**config.mk**
```make
export PLATFORM = ihp-sg13g2
export DESIGN_NAME = i2c_master_byte_tx
export DESIGN_NICKNAME = d
export VERILOG_FILES = /design/src/rtl/i2c_master_byte_tx.sv
export SDC_FILE = /design/constraint.sdc
export NUM_CORES = 1
export LEC_CHECK = 0
export BUFFER_PORTS_ARGS = -buffer_cell sg13g2_buf_2
export CAP_MARGIN = 10
export CORE_UTILIZATION = 56
export CTS_BUF_LIST = sg13g2_buf_16
export DETAILED_ROUTE_END_ITERATION = 7
export GPL_TIMING_DRIVEN = 0
export PLACE_DENSITY = 0.78
export SLEW_MARGIN = 5
export SYNTH_ARGS = -nofsm -noshare
export SYNTH_HDL_FRONTEND = slang
export SYNTH_SLANG_ARGS = --single-unit
```
**constraint.sdc**
```tcl
create_clock -name clock -period 1.5 [get_ports clock]
set_clock_uncertainty 0.2 [all_clocks]
set_input_delay 0 -clock clock [delete_from_list [all_inputs] [get_ports clock]]
set_output_delay 0 -clock clock [all_outputs]
set_load 0.02 [all_outputs]
```
**src/rtl/i2c_master_byte_tx.sv**
```systemverilog
// Byte-level I2C transmit sequencer: serialises one byte MSB first into eight
// bit requests, then runs a read-type ACK slot and reports the outcome.
module i2c_master_byte_tx #(
  parameter int unsigned BIT_WATCHDOG = 2047
) (
  input  logic       clock,
  input  logic       reset_n,
  input  logic       byte_valid,
  input  logic [7:0] tx_byte,
  output logic       byte_ready,
  input  logic       abort,
  output logic       bit_start,
  output logic       bit_value,
  output logic       bit_is_read,
  input  logic       bit_done,
  input  logic       bit_timeout,
  input  logic       bit_sampled,
  output logic       result_valid,
  output logic       result_ack,
  output logic [1:0] result_error
);

  localparam int unsigned WD_W    = 11;
  localparam int unsigned BYTE_W  = 8;
  localparam int unsigned CNT_W   = 3;

  localparam logic [WD_W-1:0]  WD_LIMIT   = WD_W'(BIT_WATCHDOG);
  localparam logic [CNT_W-1:0] LAST_BIT   = CNT_W'(BYTE_W - 1);
  localparam logic [1:0]       ERR_NONE   = 2'b00;
  localparam logic [1:0]       ERR_STRETCH = 2'b01;
  localparam logic [1:0]       ERR_WDOG   = 2'b10;
  localparam logic [1:0]       ERR_ABORT  = 2'b11;

  typedef enum logic [2:0] {
    S_IDLE      = 3'd0,
    S_ISSUE     = 3'd1,
    S_WAIT      = 3'd2,
    S_ACK_ISSUE = 3'd3,
    S_ACK_WAIT  = 3'd4,
    S_REPORT    = 3'd5
  } state_t;

  state_t            state_q, state_d;
  logic [BYTE_W-1:0] shift_q, shift_d;
  logic [CNT_W-1:0]  bit_cnt_q, bit_cnt_d;
  logic [WD_W-1:0]   wd_q, wd_d;

  logic       byte_ready_d;
  logic       bit_start_d;
  logic       bit_value_d;
  logic       bit_is_read_d;
  logic       result_valid_d;
  logic       result_ack_d;
  logic [1:0] result_error_d;
  logic       wd_expired;

  assign wd_expired = (wd_q == WD_LIMIT);

  // State, datapath and registered outputs
  always_ff @(posedge clock or negedge reset_n) begin
    if (!reset_n) begin
      state_q      <= S_IDLE;
      shift_q      <= '0;
      bit_cnt_q    <= '0;
      wd_q         <= '0;
      byte_ready   <= 1'b1;
      bit_start    <= 1'b0;
      bit_value    <= 1'b1;
      bit_is_read  <= 1'b0;
      result_valid <= 1'b0;
      result_ack   <= 1'b0;
      result_error <= ERR_NONE;
    end else begin
      state_q      <= state_d;
      shift_q      <= shift_d;
      bit_cnt_q    <= bit_cnt_d;
      wd_q         <= wd_d;
      byte_ready   <= byte_ready_d;
      bit_start    <= bit_start_d;
      bit_value    <= bit_value_d;
      bit_is_read  <= bit_is_read_d;
      result_valid <= result_valid_d;
      result_ack   <= result_ack_d;
      result_error <= result_error_d;
    end
  end

  // Next-state logic; abort outranks bit_done, which outranks the watchdog
  always_comb begin
    state_d        = state_q;
    shift_d        = shift_q;
    bit_cnt_d      = bit_cnt_q;
    wd_d           = wd_q;
    bit_value_d    = bit_value;
    bit_is_read_d  = bit_is_read;
    result_ack_d   = result_ack;
    result_error_d = result_error;

    unique case (state_q)
      S_IDLE: begin
        if (byte_valid) begin
          shift_d        = tx_byte;
          bit_cnt_d      = '0;
          wd_d           = '0;
          result_ack_d   = 1'b0;
          result_error_d = ERR_NONE;
          bit_value_d    = tx_byte[BYTE_W-1];
          bit_is_read_d  = 1'b0;
          state_d        = S_ISSUE;
        end
      end

      S_ISSUE, S_ACK_ISSUE: begin
        wd_d = '0;
        if (abort) begin
          result_error_d = ERR_ABORT;
          result_ack_d   = 1'b0;
          state_d        = S_REPORT;
        end else begin
          state_d = (state_q == S_ISSUE) ? S_WAIT : S_ACK_WAIT;
        end
      end

      S_WAIT, S_ACK_WAIT: begin
        if (abort) begin
          result_error_d = ERR_ABORT;
          result_ack_d   = 1'b0;
          state_d        = S_REPORT;
        end else if (bit_done) begin
          if (bit_timeout) begin
            result_error_d = ERR_STRETCH;
            state_d        = S_REPORT;
          end else if (state_q == S_ACK_WAIT) begin
            result_ack_d = ~bit_sampled;
            state_d      = S_REPORT;
          end else begin
            shift_d = {shift_q[BYTE_W-2:0], 1'b0};
            if (bit_cnt_q == LAST_BIT) begin
              bit_value_d   = 1'b1;
              bit_is_read_d = 1'b1;
              state_d       = S_ACK_ISSUE;
            end else begin
              bit_cnt_d     = bit_cnt_q + CNT_W'(1);
              bit_value_d   = shift_d[BYTE_W-1];
              bit_is_read_d = 1'b0;
              state_d       = S_ISSUE;
            end
          end
        end else if (wd_expired) begin
          result_error_d = ERR_WDOG;
          state_d        = S_REPORT;
        end else begin
          wd_d = wd_q + WD_W'(1);
        end
      end

      S_REPORT: state_d = S_IDLE;

      default: state_d = S_IDLE;
    endcase
  end

  // Moore-style outputs registered from the upcoming state
  always_comb begin
    byte_ready_d   = (state_d == S_IDLE);
    bit_start_d    = (state_d == S_ISSUE) || (state_d == S_ACK_ISSUE);
    result_valid_d = (state_d == S_REPORT);
  end

endmodule

```
==> flow_summary_export.csv, run 1 <==
group,metric,value,unit
final_layout,nNetsFinal,271,
clock_tree,clock-root-buffer,"buf_16",
place,portBuffers,22,
critical_path,critPathLaunchType,"flop",
detailed_routing,drtIter0Drc,105,
clock_tree,cts_sinks,32,
sta,fmaxAchievable,687,MHz
detailed_routing,wirelength_metal2,3630,um
detailed_routing,metal3_wirelength,2660,um
synthesis,synth_top_flop_cell,"dfrbpq_1",
sta,setup_viol,0,
synthesis,netlist_instances,185,
synthesis,synth-warning-count,1,
sta,max_slew.worst_pin.slew,244,ps
pwr,worst_ir_drop_vdd,0.00565,V
detailed_routing,num_vias,1728,
floorplanning,die_width,110,um
outcome,run_status,"finished clean",
detailed_routing,detailedRoute.firstPassIterationCount,4,
flow_run,max_cap_viol_count,0,
synthesis,synth_commonest_cells,"dfrbpq_1, o21ai_1, mux2_1",
detailed_routing,vias_per_cell,6.80,
sta,maxSlewViolCount,0,
grt,grt_antenna_before_repair,0,
synthesis,yosys_register_bits,32,
final_layout,proportion_of_layout_cells_with_a_drive_suffix_above_1,21.3,%
floorplanning,coreArea,5340,um2
sta,layout_worst_path_cycle_share,97.0,%
sta,max-slew-margin-rel,90.3,%
min_path,hold_class,"in -> reg",
synthesis,syn_area_per_cell,17.0,um2
sta,timing.setup.tns,0,ps
clock_tree,htreeDepth,3,
critical_path,crit_family,"simple AND/OR/NAND/NOR gates",
synthesis,synth_sequential_area_ratio,49.9,%
detailed_routing,ant_nets,0,
grt,via_count_of_the_first_global_routing_pass,1711,
synthesis,post_synth_instance_area,3140,um2
critical_path,path_cells,"nand4_1 > or4_1 > and2_1 > buf_4 > o21ai_1 > a21oi_1",
clock_tree,cts.clk_slew.worst_paths,20,ps
synthesis,synth_largest_type_area_fraction,49.9,%
floorplanning,die_boundary_height,110,um
final_layout,fin_cells,254,
detailed_routing,metal4_wirelength,645,um
synthesis,post_synth_num_cell_types,29,
critical_path,timing.critical_path.slowest_stage_cell,"or4_1",
critical_path,timing.critical_path.to_type,"flop",
clock_tree,cts_tree,"done",
place,globalplace.congestion,0.464,
pwr,p_per_area,951,nW/um2
critical_path,critical_path.n_buffers_inverters,1,
grt,global_route.overflow_total,0,
final_layout,n_fill_cell,201,
final_layout,syn2layout_area_growth,33.9,%
critical_path,timing.critical_path.arrival,1280,ps
synthesis,synth.area.top_cells,"dfrbpq_1, mux2_1, o21ai_1",
grt,grt_first_pass_wirelength,11100,um
critical_path,category_of_the_critical_setup_timing_path,"reg -> reg",
floorplanning,initial_core_util,58.8,%
pwr,leakage,110,nW
place,post_place_setup_slack,-172,ps
sta,min_period,1450,ps
detailed_routing,remaining_drc_errors,0,
floorplanning,rows,19,
sta,fanout_violations,0,
final_layout,antenna_cells,0,
clock_tree,cts_inserted_buffers,9,
detailed_routing,dr.max_layer_used,"Metal5",
floorplanning,tap_cells,0,
clock_tree,worst_skew_pair.late_latency,160,ps
grt,grt_start_max_net_pins,9,
critical_path,critPathMaxStageDelay,270,ps
sta,finalHoldWorstSlack,14.6,ps
critical_path,rrSetupSlack,50,ps
detailed_routing,drt-wirelength-per-cell,27.4,um
synthesis,netlist.top_cell.by_area,"dfrbpq_1",
place,place.detailed.instances,219,
sta,final-hold-violation-count,0,
clock_tree,cts_max_path_buffers,2,
critical_path,required,1330,ps
sta,grt_setup_unrepaired,"false",
floorplanning,die-area,12100,um2
place,detailed_place_hpwl,4460,um
synthesis,mappedNetlistNets,200,
critical_path,worst-path-max-fanout,7,
grt,global_route.usage.total,8.33,%
synthesis,yosysMostFrequentCell,"dfrbpq_1",
detailed_routing,routed_wl,6960,um
floorplanning,ios,23,
sta,timing.final.ws_setup,45.2,ps
## metrics by stage
| step | total power, mW | cell area, um2 | util [%] |
|---|---|---|---|
| after global placement | 2.57 | 3340 | 62.5 |
| after CTS | 3.90 | 4110 | 77.0 |
| after detailed placement | 2.66 | 3430 | 64.2 |
| after global routing | 4.17 | 4210 | 78.8 |
| after floorplan | 2.36 | 3140 | - |
| final | 4.00 | 4210 | 78.8 |
## kinds of logic (layout without fill, tap and decap cells)
family	Yosys count	in the layout	share of synthesized area, %
and+or+nand+nor	64	64	18.9
buffers and inverters	21	90	5.14
AOI/OAI and AO/OA	49	49	15.2
xor gates and xnor gates	1	1	0.462
DFF	32	32	49.9
muxes	18	18	10.4
## report_power, final
| group | switching [mW] | internal [mW] |
|---|---|---|
| Sequential | 0.107 | 1.52 |
| Combinational | 0.609 | 0.591 |
| Clock | 0.302 | 0.869 |
## worst paths after layout
check                                   to      from  depth (start not counted)
max in group asynchronous          wd_q[2]   reset_n                          4
worst min register to register    wd_q[10]  wd_q[10]                          2
worst max register to register  state_q[1]   wd_q[7]                          6
min in group asynchronous          wd_q[7]   reset_n                          2
worst min-delay path            result_ack     abort                          5
worst max-delay path            state_q[1]   wd_q[7]                          6
## sequential cells by signal (all words and copies together), names as in the netlist
name	flops
bit_value	1
byte_ready	1
wd_q	11
bit_start	1
bit_cnt_q	3
result_ack	1
shift_q	7
state_q	3
result_error	2
result_valid	1
bit_is_read	1
## layer usage
| layer | vias up | global-route usage (%) |
|---|---|---|
| Metal4 | 9 | 0.400 |
| Metal3 | 123 | 10.9 |
| Metal1 | 816 | - |
| Metal5 | - | 0 |
| Metal2 | 780 | 23.9 |
## cells in the final DEF, fill, tap and decap left out, drive strengths merged
cell and instances:
o21ai 21, nor4 1, nand4 4, a22oi 6, nor3 2, dlygate4sd3 13
or4 2, nor2b 4, dfrbpq 32, or2 3, and2 4, nand2 10
nand3b 3, nand2b 7, nor2 14, inv 12, dlygate4sd2 2, nand3 8
a21o 3, buf 63, mux2 18, and4 1, a21oi 19, xnor2 1
and3 1
## worst register-to-register path: cells and delay by family, from the launching register on
kind            cells  stage delay (ps)
simple gates        3              560
compound gates      2              240
buf+inv             1               90
flops               1              240
## cell type report
cell class / count / area, um2 / area share [%]
timing repair buffer: 60 / 650 / 15.4
buffer: 9 / 98.0 / 2.33
inverter: 12 / 65.3 / 1.55
multi-input combinational: 132 / 1420 / 33.8
sequential: 32 / 1570 / 37.2
clock buffer: 9 / 408 / 9.70
## repair_timing
item,4_1_cts,5_1_grt
pin swaps,3,8
setup endpoints to repair,22,21
endpoints found under the hold margin,14,0
resized for setup,5,12
setup buffers,3,9
hold buffers,15,0
No activity file was read; power rests on OpenSTA's default activity.
==> run 2: changes to the inputs <==
--- a/config.mk
+++ b/config.mk
@@ -7,11 +7,11 @@
 export LEC_CHECK = 0
 export BUFFER_PORTS_ARGS = -buffer_cell sg13g2_buf_2
 export CAP_MARGIN = 10
-export CORE_UTILIZATION = 56
+export CORE_UTILIZATION = 57
 export CTS_BUF_LIST = sg13g2_buf_16
 export DETAILED_ROUTE_END_ITERATION = 7
 export GPL_TIMING_DRIVEN = 0
-export PLACE_DENSITY = 0.78
+export PLACE_DENSITY = 0.79
 export SLEW_MARGIN = 5
 export SYNTH_ARGS = -nofsm -noshare
 export SYNTH_HDL_FRONTEND = slang
==> flow_summary_export.csv, run 2 (synthesis gave the netlist of run 1 again) <==
group,metric,value,unit
outcome,run_status,"finished clean",
detailed_routing,detailedRoute.firstPassIterationCount,4,
floorplanning,coreArea,5310,um2
place,detailed_place_hpwl,4430,um
grt,global_route.usage.total,7.98,%
sta,timing.setup.tns,0,ps
detailed_routing,remaining_drc_errors,0,
final_layout,proportion_of_layout_cells_with_a_drive_suffix_above_1,21.9,%
critical_path,critPathMaxStageDelay,370,ps
sta,finalHoldWorstSlack,32.2,ps
floorplanning,rows,19,
critical_path,crit_family,"buffers and inverters",
floorplanning,ios,23,
flow_run,max_cap_viol_count,0,
grt,grt_first_pass_wirelength,10400,um
pwr,worst_ir_drop_vdd,0.00576,V
grt,grt_antenna_before_repair,0,
sta,layout_worst_path_cycle_share,96.7,%
sta,timing.final.ws_setup,49.2,ps
place,post_place_setup_slack,-142,ps
critical_path,required,1340,ps
grt,global_route.overflow_total,0,
pwr,power.total,4.12,mW
pwr,p_int,3.07,mW
final_layout,final_core_utilization,80.9,%
final_layout,syn2layout_area_growth,36.7,%
detailed_routing,ant_nets,0,
final_layout,antenna_cells,0,
final_layout,max_ffs_per_register,11,
detailed_routing,wirelength_metal2,3640,um
grt,via_count_of_the_first_global_routing_pass,1588,
sta,max-slew-margin-rel,89.3,%
critical_path,timing.critical_path.arrival,1290,ps
critical_path,category_of_the_critical_setup_timing_path,"reg -> reg",
clock_tree,cts_tree,"done",
floorplanning,initial_core_util,59.2,%
place,portBuffers,22,
pwr,comb_power_share,31.8,%
final_layout,nNetsFinal,273,
floorplanning,die_width,109,um
clock_tree,cts_max_path_buffers,2,
sta,final-hold-violation-count,0,
pwr,leakage,109,nW
min_path,hold_class,"in -> reg",
sta,min_period,1450,ps
floorplanning,die-area,11900,um2
clock_tree,htreeDepth,3,
pwr,p_per_area,959,nW/um2
critical_path,critical_path.n_buffers_inverters,4,
place,globalplace.congestion,0.482,
clock_tree,worst_skew_pair.late_latency,160,ps
sta,fanout_violations,0,
pwr,clock_power_share,28.4,%
detailed_routing,num_vias,1659,
detailed_routing,drt-wirelength-per-cell,26.2,um
critical_path,timing.critical_path.to_type,"flop",
sta,max_slew.worst_pin.slew,269,ps
final_layout,largestRegisters,"wd_q: 11 flops, shift_q: 7 flops",
final_layout,n_fill_cell,174,
pwr,p_switching,1.05,mW
clock_tree,clock-root-buffer,"buf_16",
clock_tree,cts_inserted_buffers,9,
detailed_routing,drtIter0Drc,153,
sta,setup_viol,0,
pwr,pwr-share-seq,39.8,%
critical_path,path_cells,"buf_1 > buf_2 > or2_1 > a21oi_2 > buf_2 > dlygate4sd3_1",
detailed_routing,vias_per_cell,6.48,
detailed_routing,routed_wl,6700,um
final_layout,largest-register,"wd_q",
clock_tree,cts_sinks,32,
sta,maxSlewViolCount,0,
pwr,switching_share,25.6,%
grt,grt_start_max_net_pins,9,
final_layout,layout.cells.most_common_list,"buf_2, dfrbpq_1, o21ai_1",
critical_path,timing.critical_path.slowest_stage_cell,"dlygate4sd3_1",
detailed_routing,metal3_wirelength,2600,um
detailed_routing,metal4_wirelength,469,um
critical_path,critPathLaunchType,"flop",
floorplanning,die_boundary_height,109,um
critical_path,worst-path-max-fanout,8,
sta,fmaxAchievable,689,MHz
critical_path,critical-path-top-cell-by-count,"buf_2",
floorplanning,tap_cells,0,
clock_tree,cts.clk_slew.worst_paths,20,ps
run 2: path summary, 6_finish.rpt:
| kind | from | endpoint | slack [ps] | depth (start not counted) |
|---|---|---|---|---|
| worst max-delay path | state_q[2] | bit_start | 50 | 6 |
| worst min-delay path | abort | result_ack | 30 | 5 |
| worst max register to register | state_q[2] | bit_start | 50 | 6 |
| worst min register to register | wd_q[10] | wd_q[10] | 100 | 2 |
| max in group asynchronous | reset_n | result_valid | 470 | 4 |
| min in group asynchronous | reset_n | wd_q[7] | 180 | 2 |
run 2: power by group through the flow:
stage          combinational (mW)  sequential (mW)  clock [mW]
3_5_place_dp                 1.04             1.63           0
3_3_place_gp                0.951             1.62           0
4_1_cts                      1.17             1.63        1.17
2_1_floorplan               0.728             1.63           0
6_report                     1.31             1.64        1.17
5_1_grt                      1.42             1.66        1.21
run 2: final cells by class:
class,count,area [um2],area share [%]
clock buffers,9,408,9.50
inverters,12,65.3,1.52
flip-flops and latches,32,1570,36.5
multi-input cells,132,1420,33.1
plain buffers,8,103,2.41
repair buffers,63,729,17.0
run 2: metrics by stage:
step	std cells	cell area, um2
final	256	4300
after global routing	256	4300
after CTS	248	4150
after detailed placement	219	3430
after global placement	207	3340
after floorplan	185	3140
run 2: worst min-delay path, cell delays in order:
cell	delay (ps)
buf_2	80
o21ai_1	70
a21oi_1	60
nand2b_1	80
o21ai_1	50
run 2: per-layer routing:
layer | GRT usage (%) | up-vias | share of wire, %
Metal5 | 0 | - | 0
Metal4 | 0 | 0 | 7.0
Metal3 | 10.2 | 74 | 39
Metal2 | 23.5 | 760 | 54
Metal1 | - | 825 | -
run 2: repair_timing:
| action | CTS | global route |
|---|---|---|
| setup buffers | 4 | 10 |
| setup endpoints to repair | 21 | 28 |
| hold endpoints to repair | 16 | 0 |
| pin swaps | 3 | 12 |
| gates resized for setup | 9 | 12 |
| hold buffers | 16 | 0 |
==> run 3: changes to the inputs <==
--- a/config.mk
+++ b/config.mk
@@ -5,13 +5,14 @@
 export SDC_FILE = /design/constraint.sdc
 export NUM_CORES = 1
 export LEC_CHECK = 0
+export ABC_AREA = 1
 export BUFFER_PORTS_ARGS = -buffer_cell sg13g2_buf_2
 export CAP_MARGIN = 10
 export CORE_UTILIZATION = 57
 export CTS_BUF_LIST = sg13g2_buf_16
 export DETAILED_ROUTE_END_ITERATION = 7
 export GPL_TIMING_DRIVEN = 0
-export PLACE_DENSITY = 0.79
+export PLACE_DENSITY = 0.8
 export SLEW_MARGIN = 5
 export SYNTH_ARGS = -nofsm -noshare
 export SYNTH_HDL_FRONTEND = slang
==> flow_summary_export.csv, run 3 <==
group,metric,value,unit
sta,grt_setup_unrepaired,"true",
clock_tree,worst_skew_pair.late_latency,160,ps
flow_run,max_cap_viol_count,0,
final_layout,syn2layout_area_growth,42.1,%
grt,grt_antenna_before_repair,0,
critical_path,r2r_cells,11,
detailed_routing,ant_nets,0,
synthesis,synth-warning-count,1,
clock_tree,cts_max_path_buffers,2,
synthesis,netlist.top_cell.by_area,"dfrbpq_1",
floorplanning,rows,19,
synthesis,synth_largest_type_area_fraction,51.0,%
synthesis,synth_commonest_cells,"nand2_1, dfrbpq_1, inv_1, o21ai_1",
floorplanning,ios,23,
grt,global_route.overflow_total,0,
grt,global_route.usage.total,7.54,%
final_layout,mostFrequentLayoutCell,"nand2_1",
final_layout,n_fill_cell,175,
final_layout,max_ffs_per_register,11,
final_layout,multi_input_area,1360,um2
synthesis,synth_sequential_area_ratio,51.0,%
synthesis,post_synth_instance_area,3080,um2
sta,fanout_violations,0,
sta,layout_worst_path_cycle_share,101,%
final_layout,nNetsFinal,316,
final_layout,largestRegisters,"wd_q: 11 flops, shift_q: 7 flops",
sta,maxSlewViolCount,0,
synthesis,yosysMostFrequentCell,"nand2_1",
place,detailed_place_hpwl,3850,um
clock_tree,cts.clk_slew.worst_paths,20,ps
min_path,hold_class,"in -> reg",
detailed_routing,drtIter0Drc,93,
synthesis,mappedNetlistNets,232,
grt,grt_start_max_net_pins,9,
critical_path,category_of_the_critical_setup_timing_path,"reg -> reg",
clock_tree,cts_sinks,32,
grt,via_count_of_the_first_global_routing_pass,1681,
critical_path,worst-path-max-fanout,3,
grt,grt_first_pass_wirelength,9960,um
clock_tree,cts_inserted_buffers,9,
outcome,run_status,"complete, but fails checks",
final_layout,largest-register,"wd_q",
critical_path,required,1340,ps
final_layout,post-route-cell-area,4370,um2
place,globalplace.congestion,0.473,
sta,min_period,1510,ps
synthesis,syn_area_per_cell,14.2,um2
final_layout,final_core_utilization,83.4,%
detailed_routing,num_vias,1788,
final_layout,seq_area,1570,um2
pwr,leakage,98.1,nW
place,post_dp_cell_area,3370,um2
min_path,holdPathStages,6,
critical_path,critPathLaunchType,"flop",
floorplanning,coreArea,5240,um2
sta,final-hold-violation-count,0,
outcome,failed_checks,"negative setup slack",
floorplanning,tap_cells,0,
pwr,power.total,4.13,mW
sta,max-slew-margin-rel,88.7,%
floorplanning,die_boundary_height,108,um
sta,timing.final.ws_setup,-13.4,ps
pwr,worst_ir_drop_vdd,0.0180,V
sta,setup_viol,4,
detailed_routing,routed_wl,6290,um
final_layout,layout.cells.most_common_list,"nand2_1, buf_1, buf_2, dfrbpq_1, inv_1",
detailed_routing,drt-wirelength-per-cell,20.6,um
critical_path,timing.critical_path.arrival,1350,ps
final_layout,proportion_of_layout_cells_with_a_drive_suffix_above_1,22.5,%
place,portBuffers,22,
place,post_place_setup_slack,-375,ps
floorplanning,die_width,108,um
synthesis,yosys_register_bits,32,
detailed_routing,remaining_drc_errors,0,
synthesis,synth.area.top_cells,"dfrbpq_1, nand2_1, o21ai_1",
sta,max_slew.worst_pin.slew,284,ps
final_layout,antenna_cells,0,
floorplanning,die-area,11800,um2
pwr,p_per_area,946,nW/um2
floorplanning,initial_core_util,58.7,%
synthesis,synth_top_flop_cell,"dfrbpq_1",
synthesis,post_synth_num_cell_types,19,
synthesis,netlist_instances,217,
detailed_routing,detailedRoute.firstPassIterationCount,4,
clock_tree,clock-root-buffer,"buf_16",
critical_path,timing.critical_path.to_type,"flop",
clock_tree,cts_tree,"done",
clock_tree,htreeDepth,3,
detailed_routing,vias_per_cell,5.84,
sta,fmaxAchievable,661,MHz
==> run 3: cell count changes after synthesis, moves of 3 or more <==
cell / change
inv_1: +12
nor3_1: +9
a21o_1: -3
nand2_2: +3
or2_1: -3
nand2_1: +44
a21oi_1: -8
nand3_1: +10
o21ai_1: +3
a22oi_1: -6
mux2_1: -18
buf_2: -4
nor2_1: +5
==> run 3: worst paths after layout <==
check / from / end / slack, ps
min: byte_valid / shift_q[3] / 80
max in group asynchronous: reset_n / bit_cnt_q[2] / 220
min in group asynchronous: reset_n / wd_q[6] / 330
min reg2reg: shift_q[5] / shift_q[5] / 90
max: wd_q[0] / wd_q[0] / -10
max reg2reg: wd_q[0] / wd_q[0] / -10
==> run 3: metrics by stage <==
step | setup TNS, ps | hold slack [ps] | std cells
after global placement | -2660 | -31.6 | 239
after CTS | -239 | 21.1 | 298
final | -21.8 | 81.9 | 306
after global routing | -1220 | 99.1 | 306
after detailed placement | -5390 | -22.8 | 252
after floorplan | 0 | -103 | 217
==> run 3: cell families after synthesis <==
group,after synthesis,share of synthesized area [%]
AO/OA/AOI/OAI,33,9.73
buffers and inverters,31,6.67
AND/OR/NAND/NOR,121,32.6
flip-flops,32,51.0
==> run 3: critical path, cell delays in order, from the launching register on <==
cell and delay [ps]:
dfrbpq_2 190, nand2_2 60, nor3_2 110, nand4_1 170, nor3_2 120, nand3_1 120, nand2_1 70, nand2_2 80
buf_8 100, buf_1 80, nand3_1 50, nand2_1 60
==> run 3: timing repair <==
item / in CTS / in global routing
hold buffers: 14 / 0
setup buffers: 17 / 9
endpoints found under the hold margin: 12 / 0
resized for setup: 17 / 23
pin swaps: 16 / 13
endpoints found under the setup margin: 27 / 28
==> run 3: layout make-up <==
cell class | count | area share, %
clock buffer | 9 | 9.34
multi-input combinational | 154 | 31.1
buffer | 6 | 1.41
timing repair buffer | 74 | 18.1
clock inverter | 7 | 0.872
inverter | 24 | 3.11
sequential | 32 | 36.0
==> run 3: routing by layer <==
layer / wire (um) / vias up / global-route usage (%)
Metal4: 246 / 2 / 0
Metal1: - / 908 / -
Metal2: 3480 / 820 / 21.0
Metal5: 1 / - / 0
Metal3: 2570 / 58 / 10.6
==> run 3: report_power, final <==
part	total, mW	switching [mW]	internal, mW
clock network	1.21	0.324	0.883
logic	1.28	0.735	0.541
registers	1.65	0.102	1.55
